--- config.mk ---
export PLATFORM = ihp-sg13g2
export DESIGN_NAME = aha_clock_gate_ctrl_flat
export DESIGN_NICKNAME = d
export VERILOG_FILES = /design/src/rtl/aha_cg_pkg.sv /design/src/rtl/aha_clock_gate_ctrl_if.sv /design/src/rtl/aha_sat_counter.sv /design/src/rtl/aha_clock_gate_ctrl.sv /design/src/flat_wrapper.sv
export SDC_FILE = /design/constraint.sdc
export NUM_CORES = 1
export LEC_CHECK = 0
export BUFFER_PORTS_ARGS = -buffer_cell sg13g2_buf_2
export CAP_MARGIN = 25
export CORE_MARGIN = 17
export CORE_UTILIZATION = 35
export DETAILED_ROUTE_END_ITERATION = 12
export GPL_TIMING_DRIVEN = 1
export PLACE_DENSITY_LB_ADDON = 0.2
export REMOVE_ABC_BUFFERS = 1
export SETUP_SLACK_MARGIN = 0.4
export SLEW_MARGIN = 20
export SYNTH_ARGS = -nofsm -noshare
export SYNTH_HDL_FRONTEND = slang
export SYNTH_HIERARCHICAL = 1
export SYNTH_SLANG_ARGS = --single-unit
--- constraint.sdc ---
create_clock -name CLK -period 3.35 [get_ports CLK]
set_input_delay 0.5025 -clock CLK [delete_from_list [all_inputs] [get_ports CLK]]
set_output_delay 0.5025 -clock CLK [all_outputs]
set_load 0.03 [all_outputs]
--- src/rtl/aha_cg_pkg.sv ---
// Shared types and helpers for the clock-gate idle controller.
package aha_cg_pkg;

   // Controller states; 3-bit encoding leaves room for future states.
   typedef enum logic [2:0] {
      ST_RUN   = 3'd0,
      ST_COUNT = 3'd1,
      ST_REQ   = 3'd2,
      ST_GATED = 3'd3,
      ST_WAKE  = 3'd4
   } cg_state_t;

   // Default settling period after the clock is restored.
   localparam int WAKE_CYCLES_DEF = 2;

   // Output bundle, decoded purely from state so outputs can be registered.
   typedef struct packed {
      logic cg_en;
      logic stop_req;
      logic clk_ready;
      logic gated;
   } cg_out_t;

   function automatic cg_out_t cg_decode(cg_state_t s);
      cg_out_t o;
      o = '{cg_en: 1'b1, stop_req: 1'b0, clk_ready: 1'b1, gated: 1'b0};
      case (s)
         ST_REQ:   o.stop_req = 1'b1;
         ST_GATED: o = '{cg_en: 1'b0, stop_req: 1'b1, clk_ready: 1'b0, gated: 1'b1};
         ST_WAKE:  o = '{cg_en: 1'b1, stop_req: 1'b1, clk_ready: 1'b0, gated: 1'b0};
         default:  ;
      endcase
      return o;
   endfunction

   function automatic int max_int(int a, int b);
      return (a > b) ? a : b;
   endfunction

endpackage

--- src/rtl/aha_clock_gate_ctrl_if.sv ---
// Handshake between the gate controller and the gateable domain / ICG.
interface aha_clock_gate_ctrl_if;
   logic BUSY;
   logic WAKE_REQ;
   logic STOP_ACK;
   logic STOP_REQ;
   logic CG_EN;
   logic CLK_READY;
   logic GATED;

   // Controller side.
   modport master (
      input  BUSY, WAKE_REQ, STOP_ACK,
      output STOP_REQ, CG_EN, CLK_READY, GATED
   );

   // Domain side.
   modport slave (
      output BUSY, WAKE_REQ, STOP_ACK,
      input  STOP_REQ, CG_EN, CLK_READY, GATED
   );
endinterface

--- src/rtl/aha_sat_counter.sv ---
// Saturating up-counter with synchronous clear.
module aha_sat_counter #(
   parameter int W = 16
) (
   input  logic         clk,
   input  logic         clr,
   input  logic         inc,
   output logic [W-1:0] cnt
);

   // Clear wins; otherwise count up and stick at all-ones.
   always_ff @(posedge clk) begin
      if (clr)
         cnt <= '0;
      else if (inc && (cnt != {W{1'b1}}))
         cnt <= cnt + 1'b1;
   end

endmodule

--- src/rtl/aha_clock_gate_ctrl.sv ---
// Idle-detect controller driving the ICG enable for one gateable domain.
// Runs on the always-on clock; all outputs registered from next state.
module aha_clock_gate_ctrl
   import aha_cg_pkg::*;
#(
   parameter int CNT_W       = 8,
   parameter int WAKE_CYCLES = WAKE_CYCLES_DEF,
   parameter int EVT_W       = 16
) (
   input  logic                  CLK,
   input  logic                  RESET,
   input  logic                  ENABLE,
   input  logic [CNT_W-1:0]      IDLE_CYCLES,
   aha_clock_gate_ctrl_if.master dom,
   output logic [EVT_W-1:0]      GATE_EVENTS
);

   // Shared idle/wake counter must hold both the idle limit and WAKE_CYCLES-1.
   localparam int CW = max_int(CNT_W, $clog2(WAKE_CYCLES) + 1);
   localparam logic [CW-1:0] WAKE_LAST = CW'(WAKE_CYCLES - 1);

   cg_state_t        state, state_n;
   logic [CW-1:0]    cnt, cnt_n;
   logic [CNT_W-1:0] limit, limit_n;
   cg_out_t          outs_q;
   logic             wake;
   logic             gate_inc;

   assign wake = dom.BUSY | dom.WAKE_REQ | ~ENABLE;

   // Next-state, counter and limit update; abort always has priority.
   always_comb begin
      state_n  = state;
      cnt_n    = cnt;
      limit_n  = limit;
      gate_inc = 1'b0;
      case (state)
         ST_RUN: begin
            if (!wake) begin
               state_n = ST_COUNT;
               cnt_n   = '0;
               limit_n = IDLE_CYCLES;
            end
         end
         ST_COUNT: begin
            if (wake)
               state_n = ST_RUN;
            else if (cnt == CW'(limit))
               state_n = ST_REQ;
            else
               cnt_n = cnt + 1'b1;
         end
         ST_REQ: begin
            // No timeout: the domain may take as long as it needs to ack.
            if (wake)
               state_n = ST_RUN;
            else if (dom.STOP_ACK) begin
               state_n  = ST_GATED;
               gate_inc = 1'b1;
            end
         end
         ST_GATED: begin
            if (wake) begin
               state_n = ST_WAKE;
               cnt_n   = '0;
            end
         end
         ST_WAKE: begin
            // Settling always runs to completion regardless of activity.
            if (cnt == WAKE_LAST)
               state_n = ST_RUN;
            else
               cnt_n = cnt + 1'b1;
         end
         default: state_n = ST_RUN;
      endcase
   end

   // State register with outputs decoded from the next state.
   always_ff @(posedge CLK) begin
      if (RESET) begin
         state  <= ST_RUN;
         cnt    <= '0;
         limit  <= '0;
         outs_q <= cg_decode(ST_RUN);
      end else begin
         state  <= state_n;
         cnt    <= cnt_n;
         limit  <= limit_n;
         outs_q <= cg_decode(state_n);
      end
   end

   assign dom.CG_EN     = outs_q.cg_en;
   assign dom.STOP_REQ  = outs_q.stop_req;
   assign dom.CLK_READY = outs_q.clk_ready;
   assign dom.GATED     = outs_q.gated;

   aha_sat_counter #(.W(EVT_W)) u_evt_cnt (
      .clk (CLK),
      .clr (RESET),
      .inc (gate_inc),
      .cnt (GATE_EVENTS)
   );

endmodule

--- src/flat_wrapper.sv ---
// flat-port wrapper written by rule: the top's interface ports become plain ports
module aha_clock_gate_ctrl_flat import aha_cg_pkg::*;
#(
   parameter int CNT_W       = 8,
   parameter int WAKE_CYCLES = WAKE_CYCLES_DEF,
   parameter int EVT_W       = 16
)
  (CLK, RESET, ENABLE, IDLE_CYCLES, GATE_EVENTS, dom_BUSY, dom_WAKE_REQ, dom_STOP_ACK, dom_STOP_REQ, dom_CG_EN, dom_CLK_READY, dom_GATED);
  aha_clock_gate_ctrl_if dom_i ();
  input  logic CLK;
  input  logic RESET;
  input  logic ENABLE;
  input  logic [CNT_W-1:0] IDLE_CYCLES;
  output logic [EVT_W-1:0] GATE_EVENTS;
  input wire logic [$bits(dom_i.BUSY)-1:0] dom_BUSY;
  input wire logic [$bits(dom_i.WAKE_REQ)-1:0] dom_WAKE_REQ;
  input wire logic [$bits(dom_i.STOP_ACK)-1:0] dom_STOP_ACK;
  output wire logic [$bits(dom_i.STOP_REQ)-1:0] dom_STOP_REQ;
  output wire logic [$bits(dom_i.CG_EN)-1:0] dom_CG_EN;
  output wire logic [$bits(dom_i.CLK_READY)-1:0] dom_CLK_READY;
  output wire logic [$bits(dom_i.GATED)-1:0] dom_GATED;
  assign dom_i.BUSY = dom_BUSY;
  assign dom_i.WAKE_REQ = dom_WAKE_REQ;
  assign dom_i.STOP_ACK = dom_STOP_ACK;
  assign dom_STOP_REQ = dom_i.STOP_REQ;
  assign dom_CG_EN = dom_i.CG_EN;
  assign dom_CLK_READY = dom_i.CLK_READY;
  assign dom_GATED = dom_i.GATED;
  aha_clock_gate_ctrl #(.CNT_W(CNT_W), .WAKE_CYCLES(WAKE_CYCLES), .EVT_W(EVT_W)) u_core (.CLK(CLK), .RESET(RESET), .ENABLE(ENABLE), .IDLE_CYCLES(IDLE_CYCLES), .dom(dom_i), .GATE_EVENTS(GATE_EVENTS));
endmodule
==> results.json, run 1 <==
{
  "status": "finished clean",
  "syn_inst": 246,
  "xor_xnor_portion_of_the_synthesized_cell_area_pct": 3.27,
  "slew_viol_final": 0,
  "cts.repair_timing.setup_buffer_count": 0,
  "holdPathStages": 2,
  "io-pin-count": 34,
  "finalCritPeriodShare_pct": 53.2,
  "pin_count_of_the_biggest_net_entering_global_routing": 9,
  "postSynthAreaPerCell_um2": 16.2,
  "core_area_um2": 10800,
  "worst_clock_skew_ns": 0.0104,
  "power_density_nw_per_um2": 187,
  "setup_violation_total_in_the_final_timing_report": 0,
  "layout.nets": 341,
  "yosys_warn_count": 5,
  "path_clk_slew_ns": 0.04,
  "hold_viol_final": 0,
  "drt-metal2-wl_um": 3510,
  "cts_tree": "done",
  "wl_per_cell_um": 21.3,
  "post_synth_main_area_contributors": "sg13g2_dfrbpq_1 48%, sg13g2_a21oi_1 5.2%, sg13g2_nor2_1 3.8%",
  "routed_via_density": 5.62,
  "well_tap_count": 0,
  "synth_top_area_cell": "sg13g2_dfrbpq_1",
  "fin_cells": 326,
  "layout_min_cycle_time_ns": 1.78,
  "synth_cell_types": 35,
  "wirelength_um": 6950,
  "required_ns": 3.45,
  "cts.root.buffer_cell": "sg13g2_buf_4",
  "number_of_cells_after_detailed_placement": 316,
  "grt_first_pass_wirelength_um": 11500,
  "fraction_of_the_yosys_area_taken_by_sequential_cells_pct": 47.9,
  "syn_area_um2": 3990,
  "track_usage_pct": 5.11,
  "ctsResizeCount": 0,
  "number_of_drc_violations_after_detailed_routing": 0,
  "die_y_um": 141,
  "clock_path_buffers": 2,
  "synthSimpleGateAreaFrac_pct": 31.0,
  "port-buffer-count": 33,
  "clkSinkCount": 39,
  "number_of_antenna_violations_at_the_first_check_in_global_routing": 0,
  "synth-main-ff-cell": "sg13g2_dfrbpq_1",
  "cts-buffers-inserted": 9,
  "fmax_mhz": 561,
  "kind_of_critical_path": "in2reg",
  "crit_arrival_ns": 1.89,
  "timing.reg2reg.setup_slack_ns": 1.74,
  "antenna_cells_inserted": 0,
  "dr_wl_metal4_um": 57,
  "globalRoute.totalOverflow": 0,
  "fill_count": 697,
  "gpl.final_weighted_congestion": 0.470,
  "cts_hold_buf": 0,
  "drt_pre_antenna_iters": 4,
  "initial_core_util_pct": 36.9,
  "yosysTopAreaCellShare_pct": 47.9,
  "die_area_um2": 19800,
  "rows": 27,
  "die_w_um": 141,
  "clk_latency_ns": 0.23,
  "cp-start-kind": "input pin",
  "vdd_ir_drop_max_uv": 2250,
  "synth_comb_area_leader": "simple AND/OR/NAND/NOR gates",
  "final_antenna_net_count": 0,
  "timing.reg2reg.worst_path_depth": 6,
  "crit_fanout": 5,
  "post_route_cells_drive_above_1_share_pct": 17.5,
  "synthToLayoutAreaGrowth_pct": 16.8,
  "route.vias.total": 1832,
  "relSlewSlack_pct": 82.3,
  "initialDrtViolationCount": 93,
  "worst_hold_path_type": "reg2reg",
  "synth.mux.area_fraction_pct": 3.64,
  "max-cap-violations": 0,
  "rsz_0062_raised_after_global_routing": "false",
  "p_leak_nw": 395,
  "timing.critical_path.to_type": "flop",
  "tns_ns": 0,
  "cts.htree.levels": 3,
  "synth.ff_latch_count": 39,
  "worstMarginPinSlew_ns": 0.444,
  "first_global_vias": 1974,
  "hpwlAfterDp_um": 5390,
  "drv_fanout": 0,
  "metal3_wirelength_um": 3390,
  "synth-compound-area-share_pct": 9.55
}
==> worst max-delay path, cell delays in order <==
cell and delay, ns:
sg13g2_buf_2 0.07, sg13g2_nor2_1 0.08, sg13g2_nand2_1 0.12, sg13g2_nor4_1 0.37, sg13g2_nand2_1 0.24, sg13g2_nor3_2 0.20
sg13g2_and2_1 0.15, sg13g2_mux2_1 0.16
==> layer usage <==
| layer | GRT usage [%] | vias up | share of wire, % |
|---|---|---|---|
| Metal5 | 0 | - | 0 |
| Metal4 | 0 | 0 | 0.82 |
| Metal3 | 8.76 | 18 | 49 |
| Metal2 | 12.0 | 804 | 50 |
| Metal1 | - | 1010 | - |
==> flip-flops by register name, indices dropped and copies added (netlist names) <==
signal and flops:
u_core/limit 8, u_core/dom.STOP_REQ 1, u_core/dom.CLK_READY 1, u_core/state 3
u_core/cnt 8, u_core/u_evt_cnt/cnt 16, u_core/dom.GATED 1, u_core/dom.CG_EN 1
==> logic make-up after synthesis <==
| logic type | count (synthesis) |
|---|---|
| AOI/OAI and AO/OA | 41 |
| DFF | 39 |
| and+or+nand+nor | 124 |
| muxes | 8 |
| buffers and inverters | 23 |
| xor gates and xnor gates | 9 |
| other | 2 |
==> metrics by stage <==
step                      setup slack (ns)  area, um^2  hold slack, ns  util, %  power, mW
after floorplan                       1.68        4170           0.285        -      0.658
after global placement                1.36        4530           0.302     41.8      0.671
after detailed placement              1.32        4530           0.311     41.8      0.671
after CTS                             1.56        4660           0.323     43.1      0.883
after global routing                  1.39        4660           0.343     43.1      0.905
final                                 1.57        4660           0.318     43.1      0.873
==> final timing paths <==
check / end / from
min reg2reg: u_core/limit[2]$_SDFFE_PP0P_ / u_core/limit[2]$_SDFFE_PP0P_
max: u_core/u_evt_cnt/cnt[11]$_SDFFE_PP0P_ / dom_WAKE_REQ
max reg2reg: u_core/cnt[3]$_SDFFE_PP0P_ / u_core/cnt[2]$_SDFFE_PP0P_
min: u_core/limit[2]$_SDFFE_PP0P_ / u_core/limit[2]$_SDFFE_PP0P_
==> synthesized netlist by cell type, types with 2 or more instances <==
cell	n
sg13g2_nor3_1	8
sg13g2_buf_4	2
sg13g2_nor4_1	5
sg13g2_buf_1	4
sg13g2_or4_2	2
sg13g2_nand4_1	10
sg13g2_dfrbpq_1	39
sg13g2_nand2b_1	13
sg13g2_nor2b_1	5
sg13g2_tiehi	2
sg13g2_nor4_2	3
sg13g2_nand2_1	20
sg13g2_inv_1	15
sg13g2_or3_2	2
sg13g2_xnor2_1	8
sg13g2_and3_1	3
sg13g2_and4_1	3
sg13g2_nor3_2	6
sg13g2_o21ai_1	16
sg13g2_nor2_1	21
sg13g2_and2_1	8
sg13g2_a21oi_1	23
sg13g2_nand3b_1	2
sg13g2_mux2_1	8
sg13g2_nand3_1	8
==> cell usage in the layout, fill, tap and decap left out, drive strengths merged, types with 4 or more instances in the layout <==
cell type,instances
nor3,14
dfrbpq,39
nand4,10
nand2,21
nor2b,5
buf,50
nor2,21
nand2b,13
inv,16
nor4,8
xnor2,8
and4,4
a21oi,23
o21ai,16
nand3,8
and2,8
mux2,8
tiehi,39
==> power breakdown <==
group          switching (mW)  internal [mW]  total, mW
clock                   0.109         0.0995      0.209
combinational          0.0205         0.0125     0.0331
sequential            0.00175          0.629      0.631
==> area by class of cell <==
| cell class | instances | area (um^2) | area share (%) |
|---|---|---|---|
| clock buffer | 9 | 131 | 2.80 |
| clock inverter | 1 | 5.44 | 0.117 |
| inverter | 15 | 81.6 | 1.75 |
| multi-input combinational | 182 | 1890 | 40.6 |
| sequential | 39 | 1910 | 41.0 |
| tie | 39 | 283 | 6.07 |
| timing repair buffer | 41 | 357 | 7.67 |
(Power assumes the default switching activity.)
==> run 2, diff against run 1 <==
==> constraint.sdc (replaced) <==
create_clock -name CLK -period 1.84 [get_ports CLK]
set_input_delay 0.276 -clock CLK [delete_from_list [all_inputs] [get_ports CLK]]
set_output_delay 0.276 -clock CLK [all_outputs]
set_load 0.03 [all_outputs]
==> results.json, run 2 (same netlist as run 1, synthesis figures left out) <==
{
  "status": "finished clean",
  "hpwlAfterDp_um": 5400,
  "power_density_nw_per_um2": 335,
  "layout_min_cycle_time_ns": 1.35,
  "p_int_mw": 1.35,
  "track_usage_pct": 5.10,
  "worst_path_largest_cell_delay_ns": 0.26,
  "rows": 27,
  "finalCritPeriodShare_pct": 73.5,
  "gpl.final_weighted_congestion": 0.470,
  "largestRegisters": "u_core/u_evt_cnt/cnt (16), u_core/cnt (8), u_core/limit (8)",
  "core_area_um2": 10800,
  "max-cap-violations": 0,
  "routed_via_density": 5.73,
  "cts.htree.levels": 3,
  "wirelength_um": 6980,
  "final_antenna_net_count": 0,
  "initial_core_util_pct": 36.9,
  "worstMarginPinSlew_ns": 0.341,
  "port-buffer-count": 33,
  "clock_path_buffers": 2,
  "tns_ns": 0,
  "drv_fanout": 0,
  "worst_clock_skew_ns": 0.00658,
  "initialDrtViolationCount": 110,
  "die_y_um": 141,
  "layout.nets": 345,
  "top_cell_family_by_delay_on_the_critical_path": "simple AND/OR/NAND/NOR gates",
  "pin_count_of_the_biggest_net_entering_global_routing": 9,
  "post_route_cells_drive_above_1_share_pct": 21.2,
  "fmax_mhz": 739,
  "sequentialPowerShare_pct": 72.4,
  "clkSinkCount": 39,
  "fin_cells": 330,
  "setup_violation_total_in_the_final_timing_report": 0,
  "timing.critical_path.to_type": "flop",
  "number_of_cells_after_detailed_placement": 318,
  "die_w_um": 141,
  "vdd_ir_drop_max_uv": 4450,
  "critical_path.cell_chain": "buf_2 -> nor2_2 -> nand2_2 -> nor4_1 -> buf_2 -> nand4_1 -> nor4_2 -> nand2_2 -> mux2_1",
  "crit_fanout": 5,
  "hold_viol_final": 0,
  "synthToLayoutAreaGrowth_pct": 18.6,
  "kind_of_critical_path": "in2reg",
  "largest_register_ff_count": 16,
  "route.vias.total": 1890,
  "number_of_drc_violations_after_detailed_routing": 0,
  "worst_hold_path_type": "in2reg",
  "first_global_vias": 1892,
  "relSlewSlack_pct": 86.4,
  "cts-buffers-inserted": 9,
  "cts.root.buffer_cell": "sg13g2_buf_4",
  "layout_commonest_cell": "sg13g2_tiehi",
  "cts_tree": "done",
  "grt_first_pass_wirelength_um": 11300,
  "p_sw_share_pct": 14.8,
  "p_leak_nw": 394,
  "rsz_0062_raised_after_global_routing": "false",
  "clk_latency_ns": 0.23,
  "wl_per_cell_um": 21.1,
  "globalRoute.totalOverflow": 0,
  "drt_pre_antenna_iters": 4,
  "path_clk_slew_ns": 0.04,
  "switchingPower_mw": 0.235,
  "number_of_antenna_violations_at_the_first_check_in_global_routing": 0,
  "layout.cells.most_common_list": "39 x sg13g2_tiehi, 36 x sg13g2_buf_2, 36 x sg13g2_dfrbpq_1",
  "antenna_cells_inserted": 0,
  "required_ns": 1.95,
  "well_tap_count": 0,
  "layout.core_utilization_pct": 43.7,
  "slew_viol_final": 0,
  "clock_power_share_pct": 23.6,
  "worst_path_max_delay_cell": "sg13g2_nor4_2",
  "cp_num_buf_inv": 2,
  "die_area_um2": 19800,
  "regMostFlops": "u_core/u_evt_cnt/cnt",
  "cp-start-kind": "input pin",
  "io-pin-count": 34,
  "comb_power_share_pct": 4.0,
  "crit_arrival_ns": 1.46,
  "post-layout-total-power_mw": 1.59
}
==> run 2: cell count changes in the layout (fill, tap and decap cells not counted) <==
cell,delta
sg13g2_a21oi_1,-1
sg13g2_a21oi_2,+1
sg13g2_and4_1,-1
sg13g2_and4_2,+1
sg13g2_buf_2,+3
sg13g2_buf_4,+1
sg13g2_dfrbpq_1,-3
sg13g2_dfrbpq_2,+3
sg13g2_nand2_1,-2
sg13g2_nand2_2,+2
sg13g2_nor2_1,-1
sg13g2_nor2_2,+1
sg13g2_nor3_1,-1
sg13g2_nor3_2,+1
==> run 2: power groups by stage <==
stage               Clock (mW)  Combinational, mW  Sequential (mW)
finish                   0.374             0.0632             1.15
global placement             0             0.0595             1.16
global route             0.429             0.0725             1.15
floorplan                    0             0.0349             1.16
detailed placement           0             0.0605             1.16
CTS                      0.388             0.0607             1.15
==> run 2: repair_timing <==
item,4_1_cts,5_1_grt
resized for setup,0,11
setup buffers,0,2
endpoints found under the hold margin,0,0
hold buffers,0,0
endpoints found under the setup margin,0,13
==> run 2: worst register-to-register path: stages, from the launching register on <==
cell	delay [ns]
sg13g2_dfrbpq_2	0.24
sg13g2_nor4_1	0.17
sg13g2_buf_2	0.14
sg13g2_nand4_1	0.15
sg13g2_nor4_2	0.26
sg13g2_nand2_2	0.10
sg13g2_mux2_1	0.14
==> run 2: cell type report <==
class / instances / area, um^2
inverters: 15 / 81.6
clock buffers: 9 / 131
flip-flops and latches: 39 / 1920
fillers: 682 / 6090
repair buffers: 45 / 399
multi-input cells: 182 / 1920
tie cells: 39 / 283
clock inverters: 1 / 5.44
==> run 2: final timing paths <==
path	slack [ns]	depth (start not counted)	startpoint	end
setup / recovery	0.49	9	dom_WAKE_REQ	u_core/u_evt_cnt/cnt[14]$_SDFFE_PP0P_
setup reg to reg	0.52	6	u_core/state[2]$_SDFF_PP0_	u_core/u_evt_cnt/cnt[14]$_SDFFE_PP0P_
hold / removal	0.22	3	IDLE_CYCLES[5]	u_core/limit[5]$_SDFFE_PP0P_
hold reg to reg	0.32	2	u_core/limit[0]$_SDFFE_PP0P_	u_core/limit[0]$_SDFFE_PP0P_
==> run 2: stage by stage <==
step	setup WS [ns]	cell area, um^2	hold slack [ns]
2_1_floorplan	0.397	4170	0.285
3_3_place_gp	0.246	4550	0.303
3_5_place_dp	0.208	4550	0.306
4_1_cts	0.452	4680	0.205
5_1_grt	0.418	4740	0.195
6_report	0.487	4740	0.218
==> run 2: routing by layer <==
metal,GRT usage [%],vias up,wire length (um)
Metal5,0,-,0
Metal4,0,0,42
Metal3,8.58,18,3370
Metal2,12.2,850,3560
Metal1,-,1022,-
==> run 3, diff against run 2 <==
--- a/config.mk
+++ b/config.mk
@@ -5,6 +5,7 @@
 export SDC_FILE = /design/constraint.sdc
 export NUM_CORES = 1
 export LEC_CHECK = 0
+export ABC_AREA = 1
 export BUFFER_PORTS_ARGS = -buffer_cell sg13g2_buf_2
 export CAP_MARGIN = 25
 export CORE_MARGIN = 17
==> constraint.sdc (replaced) <==
create_clock -name CLK -period 1.4 [get_ports CLK]
set_input_delay 0.21 -clock CLK [delete_from_list [all_inputs] [get_ports CLK]]
set_output_delay 0.21 -clock CLK [all_outputs]
set_load 0.03 [all_outputs]
==> results.json, run 3 <==
{
  "p_leak_nw": 384,
  "final_antenna_net_count": 0,
  "number_of_drc_violations_after_detailed_routing": 0,
  "yosys_warn_count": 5,
  "antenna_cells_inserted": 0,
  "synth_cell_types": 25,
  "first_global_vias": 2132,
  "required_ns": 1.51,
  "drt_pre_antenna_iters": 4,
  "pin_count_of_the_biggest_net_entering_global_routing": 9,
  "synth_top_area_cell": "sg13g2_dfrbpq_1",
  "synthMostInstantiatedCell": "sg13g2_nand2_1",
  "layout.cells.most_common_list": "61 x sg13g2_buf_1, 39 x sg13g2_buf_2, 39 x sg13g2_tiehi",
  "grt_first_pass_wirelength_um": 12100,
  "largest_register_ff_count": 16,
  "clock_path_buffers": 2,
  "layout_setup_ws_ns": -0.0548,
  "syn_inst": 287,
  "syn_area_um2": 4070,
  "globalRoute.totalOverflow": 0,
  "gpl.final_weighted_congestion": 0.455,
  "io-pin-count": 34,
  "fill_count": 708,
  "rsz_0062_raised_after_global_routing": "true",
  "yosysTopAreaCellShare_pct": 47.0,
  "cp-start-kind": "flop",
  "path_clk_slew_ns": 0.04,
  "timing.hold.ws_ns": 0.147,
  "hold_viol_final": 0,
  "timing.critical_path.to_type": "flop",
  "regMostFlops": "u_core/u_evt_cnt/cnt",
  "setup_violation_total_in_the_final_timing_report": 16,
  "drt-metal2-wl_um": 4420,
  "layout_commonest_cell": "sg13g2_buf_1",
  "kind_of_critical_path": "reg2reg",
  "route.vias.total": 2095,
  "rows": 28,
  "initial_core_util_pct": 35.7,
  "postSynthAreaPerCell_um2": 14.2,
  "cts.htree.levels": 3,
  "track_usage_pct": 5.32,
  "well_tap_count": 0,
  "crit_fanout": 3,
  "cts.root.buffer_cell": "sg13g2_buf_4",
  "worst_hold_path_type": "in2reg",
  "fraction_of_the_yosys_area_taken_by_sequential_cells_pct": 47.0,
  "die_y_um": 142,
  "wirelength_um": 7720,
  "synth.ff_latch_count": 39,
  "core_area_um2": 11400,
  "hpwlAfterDp_um": 5450,
  "post_route_cells_drive_above_1_share_pct": 30.3,
  "dpl_worst_slack_ns": -0.0802,
  "layout.core_utilization_pct": 48.5,
  "drv_fanout": 0,
  "status": "complete, but fails checks",
  "max-cap-violations": 0,
  "slew_viol_final": 0,
  "synth-main-ff-cell": "sg13g2_dfrbpq_1",
  "post_synth_main_area_contributors": "sg13g2_dfrbpq_1 47%, sg13g2_a21oi_1 8.9%, sg13g2_nand2_1 8.2%",
  "ranking_of_synthesized_cells_by_instance_count": "46 x sg13g2_nand2_1, 40 x sg13g2_a21oi_1, 40 x sg13g2_inv_1",
  "cts_tree": "done",
  "initialDrtViolationCount": 81,
  "finalCritPeriodShare_pct": 104,
  "routed_via_density": 4.82,
  "die_area_um2": 20100,
  "metal3_wirelength_um": 3210,
  "die_w_um": 142,
  "cts-buffers-inserted": 9,
  "crit_arrival_ns": 1.57,
  "dr_wl_metal4_um": 84,
  "vdd_ir_drop_max_uv": 6370,
  "layout.nets": 450,
  "worst_clock_skew_ns": 0.00523,
  "sequential_cell_area_um2": 1930,
  "synthToLayoutAreaGrowth_pct": 35.7,
  "clk_latency_ns": 0.23,
  "multi_input_area_um2": 1960,
  "wl_per_cell_um": 17.7,
  "clkSinkCount": 39,
  "worstMarginPinSlew_ns": 0.222,
  "layout_min_cycle_time_ns": 1.45,
  "fmax_mhz": 687,
  "power_density_nw_per_um2": 384,
  "violations": "negative setup slack",
  "relSlewSlack_pct": 91.2,
  "port-buffer-count": 33,
  "number_of_antenna_violations_at_the_first_check_in_global_routing": 0,
  "largestRegisters": "u_core/u_evt_cnt/cnt (16), u_core/cnt (8), u_core/limit (8)"
}
[run 3: cell count changes in the layout (fill, tap and decap cells not counted), moves of 10 or more]
cell,before,now
sg13g2_inv_1,16,37
sg13g2_nand2_2,3,23
sg13g2_nor2_2,1,15
sg13g2_nand2b_1,13,3
sg13g2_buf_1,8,61
sg13g2_nand2_1,18,32
sg13g2_a21oi_2,1,13
sg13g2_nand3_1,8,26
[run 3: report_power, final]
part           internal [mW]  total [mW]  switching, mW
clock network          0.238       0.492          0.253
logic                 0.0414       0.107         0.0659
registers               1.51        1.52        0.00558
total                   1.79        2.12          0.325
[run 3: worst max-delay path: stages (launching register included)]
cell and delay [ns]:
sg13g2_dfrbpq_2 0.19, sg13g2_nand2_2 0.06, sg13g2_nor3_2 0.09, sg13g2_buf_1 0.09
sg13g2_buf_1 0.06, sg13g2_buf_1 0.07, sg13g2_buf_1 0.06, sg13g2_buf_1 0.06
sg13g2_buf_1 0.07, sg13g2_buf_1 0.07, sg13g2_buf_2 0.08, sg13g2_inv_2 0.04
sg13g2_nor4_2 0.16, sg13g2_nand3_1 0.15, sg13g2_nand2_1 0.06, sg13g2_nor2_1 0.04
[run 3: cell families (layout without fill, tap and decap cells)]
family | after synthesis | count (layout) | synth area share, %
and+or+nand+nor | 130 | 130 | 27.3
other | 2 | 39 | 0.357
DFF | 39 | 39 | 47.0
buffers and inverters | 50 | 161 | 8.56
AOI/OAI and AO/OA | 53 | 53 | 12.1
xor gates and xnor gates | 13 | 13 | 4.64
[run 3: repair_timing]
action | 4_1_cts | 5_1_grt
pin swaps | 8 | 21
hold buffers | 0 | 0
setup endpoints to repair | 33 | 36
setup buffers | 28 | 11
resized for setup | 31 | 35
[run 3: area by class of cell]
cell class | count | share of cell area (%)
repair buffers | 107 | 17.3
flip-flops and latches | 39 | 35.0
tie cells | 39 | 5.13
multi-input cells | 196 | 35.6
clock buffers | 9 | 2.37
inverters | 44 | 4.60
clock inverters | 1 | 0.0986
[run 3: routing by layer]
| layer | GRT usage, % | vias to the layer above | share of wire, % |
|---|---|---|---|
| Metal5 | 0 | - | 0 |
| Metal4 | 0 | 0 | 1.1 |
| Metal3 | 8.08 | 24 | 42 |
| Metal2 | 13.9 | 860 | 57 |
| Metal1 | - | 1211 | - |
[run 3: worst paths after layout]
kind | startpoint | end | slack (ns) | cells after the start
min | IDLE_CYCLES[0] | u_core/limit[0]$_SDFFE_PP0P_ | 0.15 | 3
max | u_core/u_evt_cnt/cnt[1]$_SDFFE_PP0P_ | u_core/u_evt_cnt/cnt[6]$_SDFFE_PP0P_ | -0.05 | 15
max reg2reg | u_core/u_evt_cnt/cnt[1]$_SDFFE_PP0P_ | u_core/u_evt_cnt/cnt[6]$_SDFFE_PP0P_ | -0.05 | 15
min reg2reg | u_core/cnt[3]$_SDFFE_PP0P_ | u_core/cnt[3]$_SDFFE_PP0P_ | 0.33 | 2
[run 3: metrics by stage]
stage	std cells	power, mW	setup TNS (ns)	instance area [um^2]
2_1_floorplan	318	1.59	-4.50	4230
3_3_place_gp	386	1.63	-0.148	4810
3_5_place_dp	386	1.63	-0.817	4810
4_1_cts	424	2.14	-0.129	5270
5_1_grt	435	2.20	-2.21	5520
6_report	435	2.12	-0.319	5520
